--- src/rtl/text_bus_bridge.sv ---
// ---------------------------------------------------------------------------
// text_bus_bridge
//   Memory-mapped target for the text peripheral window on the CPU peripheral
//   bus. It decodes strobed bus transactions into a four-register window and
//   queues written characters in a FIFO. The FIFO drains to the text renderer
//   over a valid/ready character stream.
//
//   Register window (addr[1:0]):
//     0 TXDATA  W: push data[7:0]        R: 0
//     1 STATUS  R: bit0 empty, bit1 full, bit2 overflow, bits[16:8] count
//     2 CTRL    RW: bit0 out_en, bit1 irq_en; W bit7=1 clears FIFO+overflow
//     3 reserved, acknowledged, reads 0
//
//   Ports:
//     i_cpu_clk        clock (rising edge)
//     i_rst            asynchronous active-high reset
//     i_bus_clk        bus strobe; a 0->1 transition starts a transaction
//     i_bus_we         1 = write, 0 = read
//     i_bus_addr[31:0] byte address
//     i_bus_data[31:0] write data
//     o_bus_data[31:0] read data, held until the next accepted read
//     o_bus_data_ready one-cycle acknowledge
//     o_char[7:0]      FIFO head character
//     o_char_valid     head valid (non-empty and out_en)
//     i_char_ready     downstream accepts the head
//     o_irq            level interrupt: irq_en & empty, registered
//
//   Build option: define TEXT_BRIDGE_STALL_EN to hold writes to a full FIFO
//   pending (no acknowledge) until a pop frees a slot, instead of dropping
//   the character and setting overflow.
// ---------------------------------------------------------------------------
`ifndef TEXT_PERIPH_BASE
`define TEXT_PERIPH_BASE 32'h8000_1000
`endif

module text_bus_bridge #(
   parameter logic [31:0] BASE_ADDR  = `TEXT_PERIPH_BASE,
   parameter int          FIFO_DEPTH = 16
) (
   input  logic        i_cpu_clk,
   input  logic        i_rst,
   input  logic        i_bus_clk,
   input  logic        i_bus_we,
   input  logic [31:0] i_bus_addr,
   input  logic [31:0] i_bus_data,
   output logic [31:0] o_bus_data,
   output logic        o_bus_data_ready,
   output logic [7:0]  o_char,
   output logic        o_char_valid,
   input  logic        i_char_ready,
   output logic        o_irq
);

   localparam int          AW      = $clog2(FIFO_DEPTH);
   localparam logic [AW:0] DEPTH_P = (AW + 1)'(FIFO_DEPTH);

   typedef enum logic [1:0] {
      REG_TXDATA = 2'd0,
      REG_STATUS = 2'd1,
      REG_CTRL   = 2'd2,
      REG_RSVD   = 2'd3
   } reg_e;

   logic        r_prev;
   logic        r_out_en;
   logic        r_irq_en;
   logic        r_ready;
   logic        r_irq;
   logic [31:0] r_rdata;
   logic [AW:0] r_wptr;
   logic [AW:0] r_rptr;
   logic [7:0]  r_mem [FIFO_DEPTH];

   logic [AW:0] w_count;
   logic        w_empty;
   logic        w_full;
   logic        w_start;
   logic        w_hit;
   logic        w_accept;
   logic        w_rd;
   logic        w_tx_wr;
   logic        w_ctrl_wr;
   logic        w_clear;
   logic        w_pop;
   logic        w_push_req;
   logic        w_push;
   logic [7:0]  w_push_char;
   logic        w_ready_nxt;
   logic        w_ovf_rd;
   logic [31:0] w_rdata;
   reg_e        w_reg;
   logic        w_unused;

   // Pointers carry one extra wrap bit, so full and empty are distinguishable.
   assign w_count = r_wptr - r_rptr;
   assign w_empty = (w_count == '0);
   assign w_full  = (w_count == DEPTH_P);

   assign w_start   = i_bus_clk & ~r_prev;
   assign w_hit     = w_start & (i_bus_addr[31:2] == BASE_ADDR[31:2]);
   assign w_reg     = reg_e'(i_bus_addr[1:0]);
   assign w_rd      = w_accept & ~i_bus_we;
   assign w_tx_wr   = w_accept & i_bus_we & (w_reg == REG_TXDATA);
   assign w_ctrl_wr = w_accept & i_bus_we & (w_reg == REG_CTRL);
   assign w_clear   = w_ctrl_wr & i_bus_data[7];

   // A clear wins over a simultaneous pop or push.
   assign w_pop  = o_char_valid & i_char_ready & ~w_clear;
   assign w_push = w_push_req & (~w_full | w_pop) & ~w_clear;

   assign w_unused = ^{i_bus_data[31:8], i_bus_data[6:2]};

`ifdef TEXT_BRIDGE_STALL_EN
   logic       r_pend;
   logic [7:0] r_pend_char;
   logic       w_stall;

   // While a write is pending only CTRL writes are decoded, so software can
   // still enable the output or clear the FIFO to release the stall.
   assign w_accept    = w_hit & (~r_pend | (i_bus_we & (w_reg == REG_CTRL)));
   assign w_stall     = w_tx_wr & w_full & ~w_pop;
   assign w_push_req  = w_tx_wr | r_pend;
   assign w_push_char = r_pend ? r_pend_char : i_bus_data[7:0];
   // A clear while pending is acknowledged through its own CTRL write.
   assign w_ready_nxt = (w_accept & ~w_stall) | (r_pend & w_push);
   assign w_ovf_rd    = 1'b0;

   always_ff @(posedge i_cpu_clk or posedge i_rst) begin
      if (i_rst) begin
         r_pend      <= 1'b0;
         r_pend_char <= '0;
      end else if (w_clear || (r_pend && w_push)) begin
         r_pend      <= 1'b0;
      end else if (w_stall) begin
         r_pend      <= 1'b1;
         r_pend_char <= i_bus_data[7:0];
      end
   end
`else
   logic r_ovf;

   assign w_accept    = w_hit;
   assign w_push_req  = w_tx_wr;
   assign w_push_char = i_bus_data[7:0];
   assign w_ready_nxt = w_accept;
   assign w_ovf_rd    = r_ovf;

   always_ff @(posedge i_cpu_clk or posedge i_rst) begin
      if (i_rst) begin
         r_ovf <= 1'b0;
      end else if (w_clear) begin
         r_ovf <= 1'b0;
      end else if (w_tx_wr && w_full && !w_pop) begin
         r_ovf <= 1'b1;
      end
   end
`endif

   // Read mux reflects the state before the sampling edge.
   // NOTE: every always_comb output gets a default first so no latch is inferred.
   always_comb begin
      w_rdata = '0;
      case (w_reg)
         REG_STATUS: w_rdata = {15'b0, 9'(w_count), 5'b0, w_ovf_rd, w_full, w_empty};
         REG_CTRL:   w_rdata = {30'b0, r_irq_en, r_out_en};
         default:    w_rdata = '0;
      endcase
   end

   // NOTE: sequential state uses non-blocking assignments only, so every
   // register samples the pre-edge values of its inputs.
   always_ff @(posedge i_cpu_clk or posedge i_rst) begin
      if (i_rst) begin
         r_prev   <= 1'b0;
         r_out_en <= 1'b0;
         r_irq_en <= 1'b0;
         r_ready  <= 1'b0;
         r_irq    <= 1'b0;
         r_rdata  <= '0;
         r_wptr   <= '0;
         r_rptr   <= '0;
      end else begin
         r_prev  <= i_bus_clk;
         r_ready <= w_ready_nxt;
         r_irq   <= r_irq_en & w_empty;
         if (w_rd) begin
            r_rdata <= w_rdata;
         end
         if (w_ctrl_wr) begin
            r_out_en <= i_bus_data[0];
            r_irq_en <= i_bus_data[1];
         end
         if (w_clear) begin
            r_wptr <= '0;
            r_rptr <= '0;
         end else begin
            if (w_pop) begin
               r_rptr <= r_rptr + 1'b1;
            end
            if (w_push) begin
               r_wptr <= r_wptr + 1'b1;
            end
         end
      end
   end

   // NOTE: the storage array has no reset; validity is tracked by the
   // pointers, and o_char is forced to 0 while the FIFO is empty.
   always_ff @(posedge i_cpu_clk) begin
      if (w_push) begin
         r_mem[r_wptr[AW-1:0]] <= w_push_char;
      end
   end

   assign o_bus_data       = r_rdata;
   assign o_bus_data_ready = r_ready;
   assign o_char           = w_empty ? 8'h00 : r_mem[r_rptr[AW-1:0]];
   assign o_char_valid     = ~w_empty & r_out_en;
   assign o_irq            = r_irq;

endmodule

--- config.mk ---
export PLATFORM = asap7
export DESIGN_NAME = text_bus_bridge
export DESIGN_NICKNAME = d
export VERILOG_FILES = /design/src/rtl/text_bus_bridge.sv
export SDC_FILE = /design/constraint.sdc
export NUM_CORES = 1
export LEC_CHECK = 0
export BUFFER_PORTS_ARGS = -buffer_cell BUFx2_ASAP7_75t_R
export CORE_MARGIN = 1.2
export CORE_UTILIZATION = 60
export CORNER = BC
export DETAILED_ROUTE_END_ITERATION = 8
export GPL_TIMING_DRIVEN = 1
export HOLD_SLACK_MARGIN = 12.0
export PLACE_DENSITY_LB_ADDON = 0.12
export SLEW_MARGIN = 25
export SYNTH_ARGS = -nofsm -noshare
export SYNTH_HDL_FRONTEND = slang
export SYNTH_SLANG_ARGS = --single-unit
--- constraint.sdc ---
# times in ps, capacitances in fF
create_clock -name i_cpu_clk -period 1051 [get_ports i_cpu_clk]
set_clock_uncertainty 20 [all_clocks]
set_input_delay 210.2 -clock i_cpu_clk [delete_from_list [all_inputs] [get_ports i_cpu_clk]]
set_output_delay 210.2 -clock i_cpu_clk [all_outputs]
set_load 5 [all_outputs]
; After elaboration in Yosys (flattened, before gate mapping)
; Memories as Yosys holds them, arrays and structs flattened.
; Index checks and enable logic that the tools add are counted.
[word_totals]
regBits = 48
mem_bits_rw = 128
input_bits = 69
output_inout_bits = 43
elab_cells = 54
n_memories = 1
[memory_table]
columns = name, depth, width, rd, rd_clocked_by_memory_dff, write_ports, line
row1 = r_mem, 16, 8, 1, 0, 1, 72  ; logic [7:0] r_mem [FIFO_DEPTH];
[classes]
addsub = 3
n_eq_ne = 4
muxes = 10
bitwise = 19
reduce_logical = 8
[op_table]
columns = operator, n
row1 = "== test 30 bit, second input constant", 1
row2 = one-hot mux 13 bit (2 select lines), 1
row3 = two-way mux 5 bit, 4
row4 = bitwise AND 1 bit, 13
row5 = "adder 5 x 1 -> 5 bit, second input constant", 2
row6 = two-way mux 8 bit, 1
row7 = nonzero test 2 bit, 3
row8 = "== test 5 bit, second input constant", 1
row9 = zero test 5 bit, 1
row10 = NOT 1 bit, 5
row11 = subtractor 5 bit, 1
row12 = two-way mux 1 bit, 4
row13 = "== test 2 x 1 -> 1 bit, second input constant", 1
row14 = "== test 2 bit, second input constant", 1
row15 = logical AND 1 bit, 2
row16 = zero test 2 bit, 1
row17 = zero test 1 bit, 1
row18 = bitwise OR 1 bit, 1

; Longest topological paths before layout
; Gate-level depths: netlist (run 1).
[logic_depth]
word_depth = 13
mapped_depth = 15
ltp_nobuf = 11

; Worst setup path after synthesis (run 1)
; No wires, ideal clock.
[synth_timing]
path_type = flip-flop to output port
start = register r_rptr[0]
end = output o_char_valid
arrival_ps = 348.6
required_time_ps = 820.8
slack_ps = 472.2
stages_incl_launch_ff = 14
n_path_buf = 3
cell_sequence = DFFASRHQNx1 -> BUFx2 -> INVx1 -> BUFx2 -> NAND2x1 -> FAx1 -> INVx1 -> FAx1 -> XNOR2x2 -> XNOR2x2 -> OR3x1 -> OR3x1 -> BUFx2 -> AND2x2
[synth_between]
elab_chain_cells = 4
[synth_lines]
columns = item, line
row1 = start: declaration, 71  ; logic [AW:0] r_rptr;
row2 = start signal: assignment, 198  ; r_rptr <= r_rptr + 1'b1;
row3 = subtractor 5 bit, 95  ; assign w_count = r_wptr - r_rptr;
row4 = zero test 5 bit, 96  ; assign w_empty = (w_count == '0);
row5 = NOT 1 bit, 218  ; assign o_char_valid = ~w_empty & r_out_en;
row6 = bitwise AND 1 bit, 218
row7 = end: declaration, 49  ; output logic o_char_valid,
; Every way passes these cells.

; Final worst setup path (run 1)
[layout_timing]
start = register r_rptr[0]
end = output o_char[6]
[layout_between]
elab_chain_cells = 3
word_cells_on_any_way = 4
classes_between = add/sub: 1 / mux: 1 / reduce/logical: 1 / memory: 1
[layout_lines]
columns = item, line
row1 = subtractor 5 bit, 95
row2 = zero test 5 bit, 96
row3 = two-way mux 8 bit (*), 217  ; assign o_char = w_empty ? 8'h00 : r_mem[r_rptr[AW-1:0]];
row4 = end: declaration, 48  ; output logic [7:0] o_char,
; Every way passes the cells marked *; elsewhere a longest branch is shown, timed or not.

==> results.md, run 1 <==
- Port Buffers: 63
- FMAX: 1300 MHz
- # rows: 52
- Hold path startpoint: r_mem[9][7]$_DFFE_PP_
- PD cells: 5870 mW/mm^2
- Gpl congestion: 0.575
- Share of layout cells above drive strength 1: 0.332
- Status: complete, no violations
- Layout area overhead: 7.49%
- Hold depth: 1
- Slew @ Worst Pin: 188 ps
- CP cell instances: BUFx3, INVx1, NAND2x1, FAx1, INVx1, FAx1, XNOR2x2, XNOR2x2, OR3x1, OR3x1, OA21x2, BUFx2
- CTS Buf Count: 17
- First-pass GRT wire length: 4230 um
- Clk pwr share: 0.299
- Remaining DRCs: 0
- Setup Buffers After CTS: 0
- Cells after Synth: 982
- Leakage: 89.7 nW
- Int Power: 0.493 mW
- Hold endpoint: r_mem[9][7]$_DFFE_PP_
- Reg2Reg Capture Point: r_wptr[2]$_DFFE_PP0P_
- Slowest-stage cell, CP: INVx1
- Warnings from Yosys: 1
- Critical path endpoint category: primary output
- Switching pwr: 0.280 mW
- Most common cell after layout, fill and taps aside: OA21x2
- Initial DRC count: 183
- Setup CP Type: register to primary output
- Die Height: 16.7 um
- Detailed Route WL: 2760 um
- Core area: 199 um^2
- Crit-path max cell delay: 75 ps
- Worst skew pair latency: 63 ps
- Final ANT Viol Nets: 0
- Root cell of the clock tree: BUFx4
- 1st-pass router iterations: 4
- CTS tree: built
- Worst r2r src: r_rptr[0]$_DFFE_PP0P_
- R2R setup slack: 501 ps
- Number of distinct library cells after synthesis: 36
- Worst Path Arrival: 538 ps
- Dominant synthesized flop cell: DFFHQNx1
- Flops & latches, synth: 152
- PostCTS Resize Cnt: 0
- Drt wl/cell: 2.43 um
- Sequential power share: 0.296
- Fraction of registers with async set/reset: 0.158
- Grt total ovfl: 0
- RSZ-0062 raised after global routing: no
- TNS Setup: 0 ps
- Mean Syn Cell Area: 0.125 um^2
- CP required: 821 ps
- Commonest non-fill, non-tap cells in the layout: OA21x2 (134), DFFHQNx1 (128), AO21x1 (108), INVx1 (99), NAND2x1 (69)
- Startpoint Class: register
- Gate power share: 0.405
- Cell Area, Synth: 122 um^2
- Crit share post-route: 0.730
- Hold Crit Class: register to register
- Depth of the CTS H-tree: 4
- Setup violators final: 0
- Slew Viols, Final: 0
- Min Tclk post-route: 768 ps
- Final hold viol count: 0
- Via Count: 9,180
- Number of global-route vias before repair: 7,983
- VDD IR max: 2.05 mV
- Die X-Extent: 16.7 um
- Tot GR Track Use: 0.119
- CTS clk-pin slew, worst paths: 13 ps
- Initial core utilization: 0.614
- Routed vias/inst: 8.09
- Sequential cell area fraction in the yosys report: 0.379
- Net Sw Frac: 0.362
- Die area: 278 um^2
- Antenna cells: 0
- Hold_buf cts: 0
- Ports: 112
- Reg2reg path depth: 14
- # clock sinks: 152
- Largest net degree at the start of global routing: 76
- Highest net fanout along the worst path: 65
- Slew headroom: 0.413
- Dpl hpwl: 1840 um
- Clk buf depth: 2
- Fin nets: 1,089
- Power consumption: 0.773 mW
- Max Cap Viol: 0
[flip-flops by register name (all words and copies together), names as in the netlist]
register          flops
r_mem               128
o_irq                 1
r_ovf                 1
o_bus_data            8
r_out_en              1
r_prev                1
r_rptr                5
r_wptr                5
r_irq_en              1
o_bus_data_ready      1
[worst max-delay path by stage]
stage | startpoint | to | slack (ps)
6_report | r_rptr[0]$_DFFE_PP0P_ | o_char[6] | 283
5_1_grt | r_rptr[0]$_DFFE_PP0P_ | o_char[5] | 257
4_1_cts | r_rptr[0]$_DFFE_PP0P_ | o_char_valid | 282
3_5_place_dp | r_rptr[0]$_DFFE_PP0P_ | o_char_valid | 349
3_3_place_gp | r_rptr[0]$_DFFE_PP0P_ | o_char[6] | 355
2_1_floorplan | r_rptr[0]$_DFFE_PP0P_ | o_char_valid | 472
[worst max-delay path, delay by kind of cell (launching register included)]
kind / cells / cell delay [ps]
AOI/OAI and AO/OA: 1 / 28
xor gates and xnor gates: 2 / 58
adders and majority gates: 2 / 49
buffers and inverters: 4 / 171
DFF: 1 / 40
and+or+nand+nor: 3 / 117
[layer usage]
layer  vias to the layer above  track usage  wire length, um
M1                        3419            -                -
M2                        5020        0.286             1010
M3                         646        0.239             1360
M4                          95       0.0256              302
M5                           0       0.0274               88
M6                           0            0                0
M7                           -            0                0
[synthesized netlist by cell type (13+ instances only)]
cell,n,share of area
DFFASRHQNx1,24,0.074
OAI21x1,63,0.060
AND3x1,26,0.019
OA211x2,68,0.065
INVx1,99,0.035
NOR2x1,16,0.011
OA21x2,134,0.11
DFFHQNx1,128,0.30
AOI21x1,15,0.014
NAND2x1,69,0.049
AND4x1,13,0.011
AND2x2,17,0.012
OR3x1,40,0.029
OR4x1,25,0.021
BUFx2,90,0.054
AO21x1,109,0.078
[cell families (layout without fill, tap and decap cells)]
family / Yosys count / in the layout / share of synthesized area
flops: 152 / 152 / 0.379
fa+ha+maj: 3 / 3 / 0.00441
buf+inv: 197 / 200 / 0.0957
other cells: 2 / 48 / 0.000714
compound gates: 398 / 398 / 0.342
simple gates: 224 / 224 / 0.170
xor+xnor: 6 / 6 / 0.00786
[final cells by class]
class / instances / area [um^2]
Multi-Input combinational cell: 631 / 64.2
Clock inverter: 9 / 1.14
Tap cell: 104 / 3.03
Timing Repair Buffer: 69 / 5.58
Clock buffer: 23 / 4.78
Inverter: 99 / 4.33
Sequential cell: 152 / 46.4
Fill cell: 1091 / 67.8
Tie cell: 48 / 2.10
[power by group through the flow]
| stage | combinational, mW | clock, mW | sequential, mW |
|---|---|---|---|
| floorplan | 0.270 | 0 | 0.228 |
| global placement | 0.306 | 0 | 0.236 |
| detailed placement | 0.307 | 0 | 0.236 |
| CTS | 0.308 | 0.231 | 0.229 |
| global route | 0.323 | 0.237 | 0.230 |
| finish | 0.313 | 0.231 | 0.229 |
[metrics by stage]
| step | cell area, um^2 | utilization | cells | setup WS (ps) | hold WS [ps] |
|---|---|---|---|---|---|
| 6_report | 132 | 0.660 | 1135 | 283 | 17.8 |
| 2_1_floorplan | 124 | - | 1028 | 472 | 16.6 |
| 5_1_grt | 132 | 0.660 | 1135 | 257 | 18.6 |
| 3_5_place_dp | 125 | 0.628 | 1101 | 349 | 17.7 |
| 3_3_place_gp | 125 | 0.628 | 1101 | 355 | 17.3 |
| 4_1_cts | 131 | 0.657 | 1133 | 282 | 18.0 |
(Power assumes the default switching activity.)
==> run 2: changes to the inputs <==
ABC_AREA = 1   (was default)
clock period = 711 ps   (was 1051 ps; I/O delays follow)
==> run 2 against run 1 <==
Effect of this change: non-clock buffer count up 4; design area is 18% higher; utilization shrank 1.3 points; wire length grew 7.3%; final cell count increased by 21%; global-route usage decreased by 0.60 points; hold slack improved by 5.3 ps; critical path depth fell by 3; sequential share of layout area shrank 5.4 points; highest routed layer unchanged.
==> results.md, run 2 <==
- Power consumption: 0.711 mW (was 0.773 mW)
- Cells after Synth: 1,222 (was 982)
- Die Height: 18.1 um (was 16.7 um)
- Worst r2r src: r_rptr[1]$_DFFE_PP0P_ (was r_rptr[0]$_DFFE_PP0P_)
- Remaining DRCs: 0 (unchanged)
- CP required: 549 ps (was 821 ps)
- Hold_buf cts: 0 (unchanged)
- Detailed Route WL: 2960 um (was 2760 um)
- Area of the multi-input gates: 83.3 um^2 (was 64.2 um^2)
- Setup Buffers After CTS: 0 (unchanged)
- Crit share post-route: 0.852
- Hold Slack: 23.0 ps (was 17.8 ps)
- Largest net degree at the start of global routing: 74 (was 76)
- Share of layout cells above drive strength 1: 0.115 (was 0.332)
- FMAX: 1650 MHz
- R2R setup slack: 131 ps (was 501 ps)
- Hold path startpoint: r_mem[14][3]$_DFFE_PP_ (was r_mem[9][7]$_DFFE_PP_)
- Max Cap Viol: 0 (unchanged)
- CP startpoint: r_rptr[1]$_DFFE_PP0P_ (was r_rptr[0]$_DFFE_PP0P_)
- Sequential cell area: 46.4 um^2 (unchanged)
- Status: complete, no violations (unchanged)
- Reg2reg path depth: 12 (was 14)
- Fin nets: 1,316 (was 1,089)
- Setup violators final: 0 (unchanged)
- Placed Cells: 1,339 (was 1,101)
- Ports: 112 (unchanged)
- Number of distinct library cells after synthesis: 34 (was 36)
- Startpoint Class: register (unchanged)
- Largest register FFs: 128 (unchanged)
- Routed vias/inst: 7.22 (was 8.09)
- Hold endpoint: r_mem[14][3]$_DFFE_PP_ (was r_mem[9][7]$_DFFE_PP_)
- Highest net fanout along the worst path: 25 (was 65)
- Layout area overhead: 5.26% (was 7.49%)
- Leakage: 95.5 nW (was 89.7 nW)
- Fin util: 0.647 (was 0.660)
- PostCTS Resize Cnt: 0 (unchanged)
- # rows: 57 (was 52)
- Antenna cells: 0 (unchanged)
- Mean Syn Cell Area: 0.121 um^2 (was 0.125 um^2)
- Clk buf depth: 2 (unchanged)
- Via Count: 9,908 (was 9,180)
- TNS Setup: 0 ps (unchanged)
- Initial core utilization: 0.615 (was 0.614)
- Slew Viols, Final: 0 (unchanged)
- Top cells by count, synth: INVx1 (184), NAND2x1 (177), AO21x1 (159) (was OA21x2 (134), DFFHQNx1 (128), AO21x1 (109))
- First-pass GRT wire length: 4680 um (was 4230 um)
- CTS tree: built (unchanged)
- Depth of the CTS H-tree: 4 (unchanged)
- Min Tclk post-route: 606 ps
- CTS clk-pin slew, worst paths: 13 ps (about the same)
- Final hold viol count: 0 (unchanged)
- PD cells: 4570 mW/mm^2 (was 5870 mW/mm^2)
- VDD IR max: 2.22 mV (was 2.05 mV)
- Gpl congestion: 0.543 (was 0.575)
- 1st-pass router iterations: 4 (unchanged)
- Warnings from Yosys: 1 (unchanged)
- Grt total ovfl: 0 (unchanged)
- Hold Crit Class: register to register (unchanged)
- Initial DRC count: 143 (was 183)
- Area contributors post-synth: DFFHQNx1 (25%), NAND3x1 (15%), OAI21x1 (11%), NAND2x1 (10%), AO21x1 (9.4%) (was DFFHQNx1 (30%), OA21x2 (11%), AO21x1 (7.8%), DFFASRHQNx1 (7.4%), OA211x2 (6.5%))
- CTS Buf Count: 17 (unchanged)
- Cell Area, Synth: 148 um^2 (was 122 um^2)
- Port Buffers: 63 (unchanged)
- Drt wl/cell: 2.16 um (was 2.43 um)
- Die area: 327 um^2 (was 278 um^2)
- # clock sinks: 152 (unchanged)
- Tot GR Track Use: 0.113 (was 0.119)
- Setup CP Type: register to primary output (unchanged)
- Top cell type's share of synthesized area: 0.253 (was 0.305)
- Slew headroom: 0.436 (was 0.413)
- Worst Path Arrival: 444 ps (was 538 ps)
- Final ANT Viol Nets: 0 (unchanged)
- Most common cell after layout, fill and taps aside: INVx1 (was OA21x2)
- Slew @ Worst Pin: 181 ps (was 188 ps)
- Sequential cell area fraction in the yosys report: 0.314 (was 0.379)
- Hold depth: 3 (was 1)
- Fraction of registers with async set/reset: 0.158 (unchanged)
- RSZ-0062 raised after global routing: no (unchanged)
- Number of global-route vias before repair: 9,231 (was 7,983)
- Core area: 240 um^2 (was 199 um^2)
- Commonest non-fill, non-tap cells in the layout: INVx1 (184), NAND2x1 (177), AO21x1 (159), NAND3x1 (135), OAI21x1 (135) (was OA21x2 (134), DFFHQNx1 (128), AO21x1 (108), INVx1 (99), NAND2x1 (69))
- Worst skew pair latency: 63 ps (about the same)
- Filler cell count: 1,402 (was 1,091)
- Die X-Extent: 18.1 um (was 16.7 um)
- Critical path endpoint category: primary output (unchanged)
- Final Non-Filler Cells: 1,372 (was 1,135)
- Dpl hpwl: 1920 um (was 1840 um)
- Dominant synthesized flop cell: DFFHQNx1 (unchanged)
- Yosys top cell by area: DFFHQNx1 (unchanged)
- Reg2Reg Capture Point: r_mem[8][5]$_DFFE_PP_ (was r_wptr[2]$_DFFE_PP0P_)
- Flops & latches, synth: 152 (unchanged)
- Most common cell in the netlist: INVx1 (was OA21x2)
- Root cell of the clock tree: BUFx4 (unchanged)
-- run 2: through the flow --
step           instance area [um^2]  setup WS [ps]
2_1_floorplan                   150            222
3_3_place_gp                    149            159
3_5_place_dp                    149            159
4_1_cts                         155            104
5_1_grt                         155           89.1
6_report                        155            105
-- run 2: layout make-up --
class / count / area share
tie cells: 48 / 0.0135
inverters: 188 / 0.0535
well taps: 114 / 0.0214
clock inverters: 8 / 0.00675
multi-input cells: 765 / 0.535
repair buffers: 73 / 0.0382
flip-flops and latches: 152 / 0.299
clock buffers: 24 / 0.0327
-- run 2: cells by family after synthesis --
| kind of cell | Yosys count | share of synthesized area |
|---|---|---|
| DFF | 152 | 0.314 |
| other | 2 | 0.000592 |
| xor gates and xnor gates | 9 | 0.00997 |
| adders and majority gates | 2 | 0.00276 |
| AOI/OAI and AO/OA | 332 | 0.231 |
| and+or+nand+nor | 422 | 0.320 |
| buffers and inverters | 303 | 0.122 |
-- run 2: worst max-delay path by stage --
| stage | endpoint | slack [ps] | depth (start not counted) |
|---|---|---|---|
| floorplan | o_char[0] | 222 | 12 |
| global placement | r_mem[14][0]$_DFFE_PP_ | 159 | 12 |
| detailed placement | r_mem[15][0]$_DFFE_PP_ | 159 | 12 |
| CTS | o_char[7] | 104 | 9 |
| global route | o_char[1] | 89 | 9 |
| finish | o_char[7] | 105 | 9 |
-- run 2: per-layer routing --
metal	track usage	vias to the layer above	routed length [um]
M1	-	3890	-
M2	0.273	5445	1120
M3	0.227	494	1460
M4	0.0275	79	298
M5	0.0213	0	75
M6	0	0	0
M7	0	-	0
-- run 2: critical path, stage by stage, from the launching register on --
cell	delay, ps
DFFASRHQNx1	101
FAx1	51
INVx1	26
FAx1	67
NAND3x1	30
NOR2x1	18
OAI21x1	21
OA21x2	24
OA21x2	16
BUFx2	19
-- run 2: report_power, final --
| group | switching [mW] | total [mW] | internal [mW] |
|---|---|---|---|
| clock network | 0.145 | 0.354 | 0.210 |
| logic | 0.0352 | 0.0501 | 0.0148 |
| registers | 0.000182 | 0.307 | 0.306 |
==> run 3: changes to the inputs <==
CORE_ASPECT_RATIO = 1.25   (was default)
==> run 3 against run 2 <==
Effect of this change: count of clock-buffer cells in the layout increased by 2; power decreased by 0.59%; combinational power about the same; final cell count increased by 0.95%; die area increased by 0.14%; critical endpoint unchanged.
==> results.md, run 3 (synthesized netlist as in run 2, its figures left out) <==
- Status: complete, no violations (unchanged)
- TNS Setup: 0 ps (unchanged)
- Core area: 242 um^2 (was 240 um^2)
- Leakage: 94.8 nW (was 95.5 nW)
- Filler cell count: 1,411 (was 1,402)
- Commonest non-fill, non-tap cells in the layout: INVx1 (184), NAND2x1 (177), AO21x1 (159), NAND3x1 (135), OAI21x1 (135) (unchanged)
- Worst skew pair latency: 64 ps (was 63 ps)
- Hold endpoint: r_mem[14][0]$_DFFE_PP_ (was r_mem[14][3]$_DFFE_PP_)
- RSZ-0062 raised after global routing: no (unchanged)
- Buf/Inv on CP: 4 (was 2)
- Gpl congestion: 0.562 (was 0.543)
- Via Count: 9,968 (was 9,908)
- Number of global-route vias before repair: 9,295 (was 9,231)
- Power consumption: 0.707 mW (was 0.711 mW)
- Largest net degree at the start of global routing: 84 (was 74)
- CTS Buf Count: 17 (unchanged)
- CP cell instances: INVx1, BUFx3, NAND2x1, FAx1, INVx1, FAx1, NAND3x1, NOR2x1, OAI21x1, OA21x2, OA21x2, BUFx2 (was FAx1, INVx1, FAx1, NAND3x1, NOR2x1, OAI21x1, OA21x2, OA21x2, BUFx2)
- # rows: 64 (was 57)
- First-pass GRT wire length: 4620 um (was 4680 um)
- Dpl hpwl: 1980 um (was 1920 um)
- Slew @ Worst Pin: 252 ps (was 181 ps)
- Die area: 328 um^2 (was 327 um^2)
- Sequential cell area: 46.4 um^2 (unchanged)
- Layout area overhead: 5.23% (was 5.26%)
- Reg2reg path depth: 16 (was 12)
- Setup Buffers After CTS: 0 (unchanged)
- Final ANT Viol Nets: 0 (unchanged)
- FMAX: 1640 MHz (was 1650 MHz)
- Share of layout cells above drive strength 1: 0.115 (about the same)
- PostCTS Resize Cnt: 0 (unchanged)
- Fin nets: 1,315 (was 1,316)
- Hold_buf cts: 0 (unchanged)
- Highest net fanout along the worst path: 57 (was 25)
- Family with the most delay on the worst path: buffers and inverters (was adder cells)
- Worst r2r src: r_rptr[0]$_DFFE_PP0P_ (was r_rptr[1]$_DFFE_PP0P_)
- Ports: 112 (unchanged)
- Grt total ovfl: 0 (unchanged)
- VDD IR max: 2.17 mV (was 2.22 mV)
- Startpoint Class: register (unchanged)
- Dpl cell area: 149 um^2 (about the same)
- Setup violators final: 0 (unchanged)
- Final hold viol count: 0 (unchanged)
- Initial DRC count: 217 (was 143)
- Die X-Extent: 16.4 um (was 18.1 um)
- Depth of the CTS H-tree: 4 (unchanged)
- Antenna cells: 0 (unchanged)
- Tot GR Track Use: 0.112 (was 0.113)
- Post-layout instance area: 155 um^2 (about the same)
- Die Height: 19.9 um (was 18.1 um)
- Slew Viols, Final: 0 (unchanged)
- R2R setup slack: 134 ps (was 131 ps)
- CTS clk-pin slew, worst paths: 13 ps (about the same)
- Hold Crit Class: register to register (unchanged)
- Largest register FFs: 128 (unchanged)
- Clk buf depth: 2 (unchanged)
- Most common cell after layout, fill and taps aside: INVx1 (unchanged)
- Hold path startpoint: r_mem[14][0]$_DFFE_PP_ (was r_mem[14][3]$_DFFE_PP_)
- 1st-pass router iterations: 4 (unchanged)
- Area of the multi-input gates: 83.3 um^2 (unchanged)
- Initial core utilization: 0.611 (was 0.615)
- Crit-path max cell delay: 69 ps (was 101 ps)
- Slew headroom: 0.214 (was 0.436)
- Remaining DRCs: 0 (unchanged)
- Worst Path Arrival: 447 ps (was 444 ps)
- Reg2Reg Capture Point: r_mem[9][3]$_DFFE_PP_ (was r_mem[8][5]$_DFFE_PP_)
- Crit share post-route: 0.857 (was 0.852)
- Port Buffers: 63 (unchanged)
- Routed vias/inst: 7.20 (was 7.22)
- Critical path endpoint category: primary output (unchanged)
- Setup CP Type: register to primary output (unchanged)
- Hold depth: 3 (unchanged)
- CTS tree: built (unchanged)
- # clock sinks: 152 (unchanged)
- Root cell of the clock tree: BUFx4 (unchanged)
- PD cells: 4550 mW/mm^2 (was 4570 mW/mm^2)
- Detailed Route WL: 2990 um (was 2960 um)
- Min Tclk post-route: 610 ps (was 606 ps)
- Drt wl/cell: 2.16 um (about the same)
- Max Cap Viol: 0 (unchanged)
- Slowest-stage cell, CP: FAx1 (was DFFASRHQNx1)
- CP required: 549 ps (about the same)
==> run 3: cell count changes in the layout (fill, tap and decap cells not counted), sizes merged <==
cell,before,now
INV,195,193
BUF,97,98
==> run 3: final cells by class <==
class                           instances  share of cell area
Sequential cell                       152               0.299
Clock buffer                           26              0.0342
Clock inverter                          6             0.00478
Multi-Input combinational cell        765               0.536
Tap cell                              128              0.0240
Tie cell                               48              0.0135
Timing Repair Buffer                   72              0.0357
Inverter                              188              0.0535
==> run 3: power breakdown <==
part           internal, mW  switching [mW]
Sequential            0.307        0.000175
Clock                 0.215           0.135
Combinational        0.0149          0.0355
Total                 0.536           0.170
==> run 3: per-stage QoR <==
step,hold WS (ps),setup slack [ps],util,std cells
floorplan,21.8,222,-,1268
global placement,22.4,156,0.618,1353
detailed placement,22.7,153,0.618,1353
CTS,23.3,101,0.643,1385
global route,24.0,80.4,0.643,1385
finish,23.0,101,0.643,1385
==> run 3: worst max path at each step <==
stage                           from                    end  slack, ps  cells past startpoint
3_5_place_dp   r_rptr[0]$_DFFE_PP0P_  r_mem[9][5]$_DFFE_PP_        153                     16
5_1_grt        r_rptr[0]$_DFFE_PP0P_              o_char[0]         80                     12
3_3_place_gp   r_rptr[0]$_DFFE_PP0P_  r_mem[9][6]$_DFFE_PP_        156                     16
6_report       r_rptr[0]$_DFFE_PP0P_              o_char[7]        101                     12
4_1_cts        r_rptr[0]$_DFFE_PP0P_              o_char[0]        101                     12
2_1_floorplan  r_rptr[0]$_DFFE_PP0P_              o_char[0]        222                     12
==> run 3: layer usage <==
metal,global-route usage,routed length [um],part of all wire
M2,0.246,1060,0.35
M3,0.245,1570,0.53
M4,0.0201,255,0.085
M5,0.0298,105,0.035
M6,0,0,0
M7,0,0,0
==> run 3: tightest hold or removal path, stage by stage, from the launching register on <==
cell and delay, ps:
DFFHQNx1 37, INVx1 7, OAI21x1 5, NAND2x1 6
